File: src/rtl/rob_bp.sv
// Reorder buffer: tags read requests, forwards them to memory under backpressure,
// absorbs out-of-order memory responses by tag and retires them strictly in order.
module rob_bp #(
  parameter int ROB_SIZE = 16,
  parameter int SWIDTH   = 4,
  parameter int AWIDTH   = 32,
  parameter int DWIDTH   = 32,
  parameter int PWIDTH   = 10,
  parameter int IDWIDTH  = 16
) (
  input  logic               clk,
  input  logic               rst,
  input  logic               req_val,
  output logic               req_ready,
  input  logic [AWIDTH-1:0]  req_addr,
  input  logic [IDWIDTH-1:0] req_ID,
  input  logic [PWIDTH-1:0]  req_param,
  output logic               rsp_val,
  input  logic               rsp_ready,
  output logic [DWIDTH-1:0]  rsp_data,
  output logic [IDWIDTH-1:0] rsp_ID,
  output logic [PWIDTH-1:0]  rsp_param,
  output logic               rsp_err,
  output logic               mem_req_val,
  input  logic               mem_req_ready,
  output logic [AWIDTH-1:0]  mem_req_addr,
  output logic [SWIDTH-1:0]  mem_req_ID,
  input  logic               mem_rsp_val,
  input  logic [SWIDTH-1:0]  mem_rsp_ID,
  input  logic [DWIDTH-1:0]  mem_rsp_data,
  input  logic               mem_rsp_err,
  output logic [SWIDTH:0]    occupancy,
  output logic               spurious_err
);

  typedef enum logic [1:0] {S_FREE, S_PEND, S_DONE} slot_st_e;
  typedef struct packed {
    logic [IDWIDTH-1:0] id;
    logic [PWIDTH-1:0]  param;
  } req_meta_t;
  typedef struct packed {
    logic [DWIDTH-1:0] data;
    logic              err;
  } mem_res_t;

  localparam logic [SWIDTH-1:0] LAST = SWIDTH'(ROB_SIZE - 1);
  localparam logic [SWIDTH:0]   FULL = ROB_SIZE[SWIDTH:0];

  slot_st_e          st   [ROB_SIZE];
  req_meta_t         meta [ROB_SIZE];
  mem_res_t          res  [ROB_SIZE];
  logic [SWIDTH-1:0] put, head;
  logic              req_beat, rsp_hit, retire, tag_in_range;

  assign req_ready    = (occupancy != FULL) && (!mem_req_val || mem_req_ready);
  assign req_beat     = req_val && req_ready;
  assign tag_in_range = 32'(mem_rsp_ID) < ROB_SIZE;
  assign rsp_hit      = mem_rsp_val && tag_in_range && (st[mem_rsp_ID] == S_PEND);
  // Head state is the registered view, so a same-cycle response to the head waits a cycle.
  assign retire       = (st[head] == S_DONE) && (!rsp_val || rsp_ready);

  // Write order matters: an alloc landing on the slot being retired must win.
  always_ff @(posedge clk or posedge rst) begin
    if (rst) begin
      for (int i = 0; i < ROB_SIZE; i++) st[i] <= S_FREE;
      put          <= '0;
      head         <= '0;
      occupancy    <= '0;
      spurious_err <= 1'b0;
    end else begin
      if (retire) begin
        st[head] <= S_FREE;
        head     <= (head == LAST) ? '0 : head + SWIDTH'(1);
      end
      if (rsp_hit) st[mem_rsp_ID] <= S_DONE;
      if (req_beat) begin
        st[put] <= S_PEND;
        put     <= (put == LAST) ? '0 : put + SWIDTH'(1);
      end
      if (mem_rsp_val && !rsp_hit) spurious_err <= 1'b1;
      unique case ({req_beat, retire})
        2'b10:   occupancy <= occupancy + 1'b1;
        2'b01:   occupancy <= occupancy - 1'b1;
        default: occupancy <= occupancy;
      endcase
    end
  end

  always_ff @(posedge clk) begin
    if (req_beat) meta[put] <= '{id: req_ID, param: req_param};
    if (rsp_hit)  res[mem_rsp_ID] <= '{data: mem_rsp_data, err: mem_rsp_err};
  end

  always_ff @(posedge clk or posedge rst) begin
    if (rst) begin
      mem_req_val  <= 1'b0;
      mem_req_addr <= '0;
      mem_req_ID   <= '0;
    end else if (req_beat) begin
      mem_req_val  <= 1'b1;
      mem_req_addr <= req_addr;
      mem_req_ID   <= put;
    end else if (mem_req_ready) begin
      mem_req_val  <= 1'b0;
    end
  end

  always_ff @(posedge clk or posedge rst) begin
    if (rst) begin
      rsp_val   <= 1'b0;
      rsp_data  <= '0;
      rsp_ID    <= '0;
      rsp_param <= '0;
      rsp_err   <= 1'b0;
    end else if (retire) begin
      rsp_val   <= 1'b1;
      rsp_data  <= res[head].data;
      rsp_err   <= res[head].err;
      rsp_ID    <= meta[head].id;
      rsp_param <= meta[head].param;
    end else if (rsp_ready) begin
      rsp_val   <= 1'b0;
    end
  end

endmodule

File: config.mk
export PLATFORM = ihp-sg13g2
export DESIGN_NAME = rob_bp
export DESIGN_NICKNAME = d
export VERILOG_FILES = /design/src/rtl/rob_bp.sv
export SDC_FILE = /design/constraint.sdc
export NUM_CORES = 1
export LEC_CHECK = 0
export BUFFER_PORTS_ARGS = -buffer_cell sg13g2_buf_2
export CAP_MARGIN = 10
export CORE_MARGIN = 20
export CORE_UTILIZATION = 60
export CTS_CLUSTER_SIZE = 7
export DETAILED_ROUTE_END_ITERATION = 16
export PLACE_DENSITY = 0.92
export SYNTH_ARGS = -nofsm -noshare
export SYNTH_HDL_FRONTEND = slang
export SYNTH_SLANG_ARGS = --single-unit
export TNS_END_PERCENT = 20
File: constraint.sdc
create_clock -name clk -period 6.42 [get_ports clk]
set_clock_uncertainty 0.15 [all_clocks]
set_input_delay 1.926 -clock clk [delete_from_list [all_inputs] [get_ports clk]]
set_output_delay 1.926 -clock clk [all_outputs]
set_load 0.05 [all_outputs]
# Word-level counts from Yosys, hierarchy flattened
# Memories as Yosys holds them, arrays and structs flattened. A register that Yosys moved wholly into a read port is not among the register bits.
# Cells that the tools add are included.
[word_totals]
memories = 2
reg_bits = 84
ramBits = 944
inputBits = 101
[op_classes]
bitwise = 11
eq_ne = 7
reduce_logical = 16
n_lt_le_gt_ge = 6
add_sub_neg = 4
mux = 26
[memory_table]
columns = ["memory", "words", "width", "read_ports", "rd_ports_with_merged_regs", "wr", "line_no", "rtl"]
rows = [
  ["res", 16, 33, 1, 1, 1, "51", "mem_res_t res [ROB_SIZE];"],
  ["meta", 16, 26, 1, 1, 1, "50", "req_meta_t meta [ROB_SIZE];"],
]
[ops]
columns = ["operator", "count"]
rows = [
  ["$mux W32", 3],
  ["$and A16 B16 Y16", 2],
  ["$and A32 B32 Y32", 1],
  ["$not A16 Y16", 2],
  ["$not A32 Y32", 1],
  ["$or A16 B16 Y16", 2],
  ["$demux W2 S4", 3],
  ["$bmux W2 S4", 2],
  ["$ge A5 B5 Y1 const B", 3],
  ["$lt A5 B1 Y1 const B", 3],
  ["$not A4 Y5", 3],
  ["$mux W2", 7],
  ["$pmux W5 S2", 1],
  ["$add A4 B1 Y4 const B", 2],
  ["$eq A4 B4 Y1 const B", 2],
  ["$logic_and A1 B1 Y1", 8],
  ["$mux W1", 8],
  ["$mux W4", 2],
  ["$reduce_bool A2 Y1", 3],
  ["$add A5 B1 Y5 const B", 1],
  ["$ne A5 B5 Y1 const B", 1],
  ["$sub A5 B1 Y5 const B", 1],
  ["$eq A2 B1 Y1 const B", 2],
  ["$eq A2 B2 Y1 const B", 2],
  ["other kinds (2)", 5],
]

# Longest topological paths before layout
# Gate-level depths: netlist of the first run.
[logic_depth]
word_depth = 12
ltp_mapped = 10
depth_no_buf = 6

# Worst setup path after synthesis of the first run
# OpenSTA, ideal clock, no wires.
[synth_timing]
path_kind = "input to output"
from = "input port mem_req_ready"
to = "output port req_ready"
stages = 2
arrival_time_ns = 2.224
required_time_ns = 4.344
path_slack_ns = 2.120
cell_sequence = "nand2b_1 -> and2_1"
[synth_between]
elab_chain_cells = 2
[synth_lines]
columns = ["item", "line_no", "rtl"]
rows = [
  ["start: declaration", "25", "input logic mem_req_ready,"],
  ["$logic_or A1 B1 Y1", "55", "assign req_ready = (occupancy != FULL) && (!mem_req_val || mem_req_ready);"],
  ["$logic_and A1 B1 Y1", "55", ""],
  ["end: declaration", "14", "output logic req_ready,"],
]
# Every way passes these cells.

# Worst setup path after layout of the first run
# Same ends and word-level chain as after synthesis.

==> key figures, run 1 <==
STA
  • Max-fanout violation count: 1
  • WHS: approximately 160 ps
  • Fin Setup TNS: 0 ps
  • Final setup vio count: 0
  • Slew Limit Headroom: 0.690
  • Final period util: 0.694
  • Worst-Margin Slew: a little under 800 ps
  • Hold Vio Cnt, Final: 0
  • Max Transition Viols Final: 0
  • Final Critical Period: between 4000 and 5000 ps
  • RSZ-0062 raised after global routing: no
  • Peak Freq: 224 MHz

Worst setup path
  • Crit path required time: roughly 4300 ps
  • Highest fanout seen on the critical path: 3
  • Critical path class: in -> out
  • Worst R2R Start: head[1]
  • CP Launch Type: input port
  • Critical path startpoint: mem_req_ready
  • Worst Reg-to-Reg Cells: 11
  • CP Capture Type: output port
  • Critical Path AT: between 2000 and 2500 ps

Synthesis
  • Post-Syn Area: 0.0903 mm^2
  • Yosys warning total: 1
  • Flops & latches, synth: ~1,100
  • Netlist cell types: 33
  • Largest family of logic cells by synthesized area: multiplexers
  • Mean Syn Cell Area: ~30 um^2
  • XOR/XNOR Fraction of Synth Area: 0.00193
  • Simple-gate area share of the yosys netlist: 0.0127
  • Register area share after synthesis: 0.590
  • Mux contribution to synthesized area: 0.340
  • Mapped Cells: 3,005
  • Post-synthesis compound-gate area fraction: 0.00609

Run status
  • Failing checks: max-fanout violations
  • Status: finished, violations left

Clocking
  • Clock root cell: buf_16
  • Clk slew on worst S/H paths: around 20 ps
  • Clk sink count: about 1,100
  • CTS Buffer Depth: 4
  • CTS tree: done
  • Setup bufs post-CTS: 0
  • Worst skew pair latency: around 410 ps
  • CTS Buf Count: 205
  • Hold_buf cts: 0
  • H-tree depth: 5
  • PostCTS Resize Cnt: 0

Route
  • Drt pass-1 iters: 5
  • Remaining DRCs: 0
  • Via density: roughly 6.6
  • DRT antenna net count: 0
  • Total number of vias: a little under 30,000
  • Post-Route WL: 178,000 um
  • Wire per inst: about 40 um
  • Iteration-0 DRC Markers: between 1,500 and 2,000

Power
  • Power Total: 28,100 uW
  • Maximum vdd drop: around 5.3 mV
  • LEAKAGE: about 3.5 uW
  • PwrDens: between 200 and 300 mW/mm^2

Final layout
  • Area Growth Syn to Fin: 18.5%
  • Net count, final: 4,508
  • Layout cell share with drive strength beyond 1: 0.0966
  • Area of the multi-input gates: approximately 0.033 mm^2
  • # fillers: 5,088
  • Register area: about 0.053 mm^2
  • # diodes: 0

Job
  • MaxCap Viol Count: 0

Global routing
  • Largest net degree at the start of global routing: 17
  • Initial antenna violation count: 0
  • Vias in the first global route: between 30,000 and 40,000
  • GR Util All Layers: 0.123
  • First-pass GRT wire length: approximately 260,000 um
  • Global route total overflow: 0

Floorplanning
  • Core region area: roughly 0.15 mm^2
  • Die span in y: between 400 and 500 um
  • Chip Width: approximately 430 um
  • Initial cell density of the core: 0.611
  • # IOs: a little over 200
  • # Taps: 0
  • Die area: 0.183 mm^2
  • # rows: about 100

Worst hold path
  • HP Class: reg -> reg
  • Beginning of the worst hold path: meta[0][1]
  • Min-Delay Path Depth: 1

Placement
  • IO buf count: a little over 200
  • Routability cong.: 0.529
  • Final HPWL DP: ~120,000 um
## synth_stat cells
| cell type | number | area [um^2] |
|---|---|---|
| a21o_1 | 9 | 114 |
| a21oi_1 | 11 | 99.8 |
| a221oi_1 | 9 | 131 |
| a22oi_1 | 3 | 32.5 |
| and2_1 | 12 | 109 |
| and3_2 | 1 | 12.7 |
| and4_1 | 3 | 43.5 |
| buf_1 | 164 | 1190 |
| buf_16 | 5 | 227 |
| buf_2 | 41 | 372 |
| buf_4 | 67 | 973 |
| buf_8 | 66 | 1560 |
| dfrbpq_1 | 1087 | 53300 |
| inv_1 | 31 | 169 |
| mux2_1 | 1049 | 19000 |
| mux4_1 | 306 | 11700 |
| nand2_1 | 35 | 254 |
| nand2_2 | 2 | 21.8 |
| nand2b_1 | 12 | 109 |
| nand3_1 | 7 | 63.5 |
| nand3b_1 | 3 | 38.1 |
| nand4_1 | 6 | 65.3 |
| nor2_1 | 14 | 102 |
| nor2_2 | 3 | 32.7 |
| nor2b_1 | 18 | 163 |
| nor3_1 | 2 | 18.1 |
| nor3_2 | 5 | 81.6 |
| nor4_1 | 1 | 10.9 |
| nor4_2 | 1 | 21.8 |
| o21ai_1 | 19 | 172 |
| tiehi | 1 | 7.26 |
| xnor2_1 | 7 | 102 |
| xor2_1 | 5 | 72.6 |
## logic make-up after synthesis
family                    Yosys count
xor gates and xnor gates           12
AOI/OAI and AO/OA                  51
other                               1
muxes                            1355
DFF                              1087
buffers and inverters             374
and+or+nand+nor                   125
## stage by stage
step	setup WS, ps	cells	cell area [um^2]	utilization
after detailed placement	2000	4200	97500	0.659
final	1960	4410	107000	0.724
after global placement	2000	4200	97500	0.659
after global routing	1950	4410	107000	0.724
after CTS	1970	4410	107000	0.724
after floorplan	1700	3948	97200	-
## sequential cells by signal (all words and copies together), names as in the netlist, 5 cells and up
| signal | flops |
|---|---|
| st | 32 |
| mem_req_addr | 32 |
| rsp_ID | 16 |
| meta | 416 |
| rsp_param | 10 |
| occupancy | 5 |
| rsp_data | 32 |
| res | 528 |
## routing by layer
layer / routed length (um) / up-vias / track usage
Metal1: - / 14144 / -
Metal2: 96100 / 14152 / 0.313
Metal3: 75000 / 872 / 0.187
Metal4: 6500 / 13 / 0.00395
Metal5: 105 / - / 0
## critical path, stage by stage
cell      delay, ps
buf_2            70
nand2b_1        130
and2_1          110
buf_2           140
## placed cells by master (no fill, tap or decap), drive strengths merged
cell type  count
a21o           9
a21oi         11
a221oi         9
a22oi          3
and2          12
and3           1
and4           3
buf          805
dfrbpq      1087
inv           31
mux2        1049
mux4         306
nand2         37
nand2b        12
nand3          7
nand3b         3
nand4          6
nor2          17
nor2b         18
nor3           7
nor4           2
o21ai         19
tiehi        944
xnor2          7
xor2           5
## cell type report
type / count / share of cell area
clock buffer: 210 / 0.0890
inverter: 31 / 0.00158
multi-input combinational: 1543 / 0.304
sequential: 1087 / 0.497
tie: 944 / 0.0640
timing repair buffer: 595 / 0.0438
## where the power goes
part | internal [uW] | switching [uW]
Combinational | 4140 | 2860
Clock | 4750 | 2220
Sequential | 13000 | 1130
Total | 21900 | 6210
## final timing paths
| check | to | slack (ps) |
|---|---|---|
| max | req_ready | 1960 |
| min | meta[0][1] | 160 |
| max reg2reg | rsp_data[7] | 3040 |
| min reg2reg | meta[0][1] | 160 |
| max in group asynchronous | st[12] | 3260 |
| min in group asynchronous | rsp_ID[11] | 1810 |
No activity file was read; power rests on OpenSTA's default activity.
==> run 2, diff against run 1 <==
--- a/config.mk
+++ b/config.mk
@@ -5,13 +5,14 @@
 export SDC_FILE = /design/constraint.sdc
 export NUM_CORES = 1
 export LEC_CHECK = 0
+export ABC_AREA = 1
 export BUFFER_PORTS_ARGS = -buffer_cell sg13g2_buf_2
 export CAP_MARGIN = 10
 export CORE_MARGIN = 20
-export CORE_UTILIZATION = 60
+export CORE_UTILIZATION = 54
 export CTS_CLUSTER_SIZE = 7
 export DETAILED_ROUTE_END_ITERATION = 16
-export PLACE_DENSITY = 0.92
+export PLACE_DENSITY = 0.89
 export SYNTH_ARGS = -nofsm -noshare
 export SYNTH_HDL_FRONTEND = slang
 export SYNTH_SLANG_ARGS = --single-unit
==> constraint.sdc (replaced) <==
create_clock -name clk -period 3.8 [get_ports clk]
set_clock_uncertainty 0.15 [all_clocks]
set_input_delay 1.14 -clock clk [delete_from_list [all_inputs] [get_ports clk]]
set_output_delay 1.14 -clock clk [all_outputs]
set_load 0.05 [all_outputs]
==> key figures, run 2 <==
Power
  • LEAKAGE: 4.28 uW (was 3.54 uW)
  • Maximum vdd drop: 11.0 mV (was 5.27 mV)
  • PwrDens: 417 mW/mm^2 (was 263 mW/mm^2)

Synthesis
  • Register area share after synthesis: 0.609 (was 0.590)
  • Mapped Cells: 4,736 (was 3,005)
  • Mean Syn Cell Area: 18.5 um^2 (was 30.1 um^2)
  • Flops & latches, synth: 1,087 (unchanged)
  • Largest area contributor in the netlist: dfrbpq_1 (unchanged)
  • Post-Syn Area: 0.0875 mm^2 (was 0.0903 mm^2)
  • Post-synth top area share: 0.609 (was 0.590)
  • Yosys warning total: 1 (unchanged)
  • Largest family of logic cells by synthesized area: compound AO/OA/AOI/OAI gates (was multiplexers)
  • Post-synth top cells: dfrbpq_1, nand2_1, o21ai_1, a22oi_1, a21oi_1 (was dfrbpq_1, mux2_1, mux4_1, buf_1, buf_4)
  • XOR/XNOR Fraction of Synth Area: 0.00133 (was 0.00193)
  • Netlist cell types: 32 (was 33)
  • Count leader, synth: dfrbpq_1 (unchanged)
  • Mux contribution to synthesized area: 0.00664 (was 0.340)
  • Simple-gate area share of the yosys netlist: 0.108 (was 0.0127)
  • Post-synthesis compound-gate area fraction: 0.198 (was 0.00609)
  • Post-synth top flop: dfrbpq_1 (unchanged)
  • Synth area leaders: dfrbpq_1, o21ai_1, nand2_1, a22oi_1, a21oi_1 (was dfrbpq_1, mux2_1, mux4_1, buf_8, buf_1)

Route
  • Remaining DRCs: 0 (unchanged)
  • Drt pass-1 iters: 5 (unchanged)
  • Post-Route WL: 207,000 um (was 178,000 um)
  • Via density: 6.79 (was 6.62)
  • DRT antenna net count: 0 (unchanged)
  • Routed Metal3 length: 79,400 um (was 75,000 um)
  • Wire per inst: 32.9 um (was 40.3 um)
  • Iteration-0 DRC Markers: 4,195 (was 1,831)
  • Routed wl Metal4: 21,700 um (was 6500 um)
  • WL Metal2: 105,000 um (was 96,100 um)
  • Total number of vias: 42,827 (was 29,181)

Global routing
  • Largest net degree at the start of global routing: 17 (unchanged)
  • Vias in the first global route: 41,210 (was 31,451)
  • GR Util All Layers: 0.133 (was 0.123)
  • Initial antenna violation count: 0 (unchanged)
  • First-pass GRT wire length: 312,000 um (was 264,000 um)
  • Global route total overflow: 0 (unchanged)

STA
  • Worst-Margin Slew: 568 ps (was 777 ps)
  • Max Transition Viols Final: 0 (unchanged)
  • RSZ-0062 raised after global routing: no (unchanged)
  • Final setup vio count: 0 (unchanged)
  • Fin Setup TNS: 0 ps (unchanged)
  • Max-fanout violation count: 1 (unchanged)
  • Peak Freq: 334 MHz
  • Slew Limit Headroom: 0.773 (was 0.690)
  • Final period util: 0.788
  • Final Critical Period: 2990 ps
  • Hold Vio Cnt, Final: 0 (unchanged)

Clocking
  • Worst skew pair latency: 420 ps (was 410 ps)
  • CTS Buf Count: 205 (unchanged)
  • Setup bufs post-CTS: 0 (unchanged)
  • Hold_buf cts: 0 (unchanged)
  • Clk sink count: 1,087 (unchanged)
  • H-tree depth: 5 (unchanged)
  • CTS Buffer Depth: 4 (unchanged)
  • CTS tree: done (unchanged)
  • Clk slew on worst S/H paths: 30 ps (was 20 ps)
  • PostCTS Resize Cnt: 0 (unchanged)
  • Clock root cell: buf_16 (unchanged)

Placement
  • IO buf count: 204 (unchanged)
  • Dpl cell area: 0.0951 mm^2 (was 0.0975 mm^2)
  • Final HPWL DP: 141,000 um (was 115,000 um)
  • Routability cong.: 0.501 (was 0.529)

Final layout
  • # fillers: 6,824 (was 5,088)
  • Post-Route Utilization: 0.655 (was 0.724)
  • Design area: 0.105 mm^2 (was 0.107 mm^2)
  • Net count, final: 6,407 (was 4,508)
  • Area Growth Syn to Fin: 19.5% (was 18.5%)
  • # diodes: 0 (unchanged)
  • Layout cell share with drive strength beyond 1: 0.0816 (was 0.0966)
  • Commonest non-fill, non-tap cell in the layout: dfrbpq_1 (unchanged)
  • Most frequent cells in the layout: dfrbpq_1, nand2_1, o21ai_1, tiehi, buf_1 (was dfrbpq_1, mux2_1, tiehi, buf_1, mux4_1)
  • Largest reg by FF count: res (unchanged)
  • Max FFs per register: 528 (unchanged)
  • Largest regs: res x528, meta x416 (unchanged)

Worst setup path
  • CP Capture Type: flip-flop (was output port)
  • CP Launch Type: input port (unchanged)
  • Highest fanout seen on the critical path: 8 (was 3)
  • FF-to-FF setup slack: 830 ps (was 3040 ps)
  • Critical Path AT: 3110 ps (was 2380 ps)
  • Crit path required time: 3920 ps (was 4340 ps)
  • Critical path class: in -> reg (was in -> out)

Run status
  • Status: finished, violations left (unchanged)
  • Failing checks: max-fanout violations (unchanged)

Job
  • MaxCap Viol Count: 0 (unchanged)

Floorplanning
  • Die span in y: 443 um (was 428 um)
  • Initial cell density of the core: 0.548 (was 0.611)
  • # Taps: 0 (unchanged)
  • Core region area: 0.160 mm^2 (was 0.148 mm^2)
  • # IOs: 205 (unchanged)
  • # rows: 105 (was 101)
  • Die area: 0.196 mm^2 (was 0.183 mm^2)
  • Chip Width: 443 um (was 428 um)

Worst hold path
  • HP Class: reg -> reg (unchanged)
run 2: logic make-up (layout without fill, tap and decap cells):
logic type | Yosys count | after routing
AO/OA/AOI/OAI | 1807 | 1807
AND/OR/NAND/NOR | 1232 | 1232
multiplexers | 32 | 32
XOR/XNOR | 8 | 8
other | 1 | 944
flip-flops | 1087 | 1087
buffers and inverters | 569 | 1199
run 2: metrics by stage:
| step | power [uW] | instances | worst slack (ps) | hold WS [ps] |
|---|---|---|---|---|
| 2_1_floorplan | 28400 | 5679 | 988 | 117 |
| 3_3_place_gp | 30700 | 6097 | 580 | 125 |
| 3_5_place_dp | 31300 | 6099 | 490 | 131 |
| 4_1_cts | 43400 | 6309 | 905 | 139 |
| 5_1_grt | 45100 | 6309 | 778 | 150 |
| 6_report | 43600 | 6309 | 805 | 138 |
run 2: per-layer routing:
layer | share of wire | GRT usage
Metal4 | 0.10 | 0.0181
Metal3 | 0.38 | 0.183
Metal2 | 0.51 | 0.350
Metal5 | 0.0036 | 0
run 2: power by group:
| group | total (uW) | switching, uW | internal [uW] |
|---|---|---|---|
| combinational | 8430 | 5820 | 2610 |
| sequential | 23400 | 1770 | 21600 |
| clock | 11800 | 3760 | 8030 |
| total | 43600 | 11400 | 32300 |
run 2: worst max-delay path, cell delays in order:
cell,delay (ps)
buf_2,110
nor2b_2,110
buf_1,150
a22oi_1,130
a21oi_1,100
nor3_2,100
nand3_1,170
nor2_2,110
and2_1,180
nand2_2,160
buf_4,170
buf_1,120
buf_1,190
o21ai_1,180
run 2: worst paths after layout:
| check | from | end | depth (start not counted) |
|---|---|---|---|
| max in group asynchronous | rst | st[20] | 6 |
| worst min-delay path | res[13][15] | res[13][15] | 2 |
| worst min register to register | res[13][15] | res[13][15] | 2 |
| worst max-delay path | mem_rsp_ID[0] | res[14][25] | 14 |
| min in group asynchronous | rst | mem_req_addr[5] | 2 |
| worst max register to register | head[1] | rsp_data[7] | 13 |
run 2: layout make-up:
cell class / count / area (um^2) / area share
Sequential cell: 1087 / 53300 / 0.509
Inverter: 114 / 666 / 0.00637
Clock buffer: 210 / 9530 / 0.0911
Tie cell: 944 / 6850 / 0.0655
Multi-Input combinational cell: 3079 / 27500 / 0.263
Timing Repair Buffer: 875 / 6850 / 0.0655
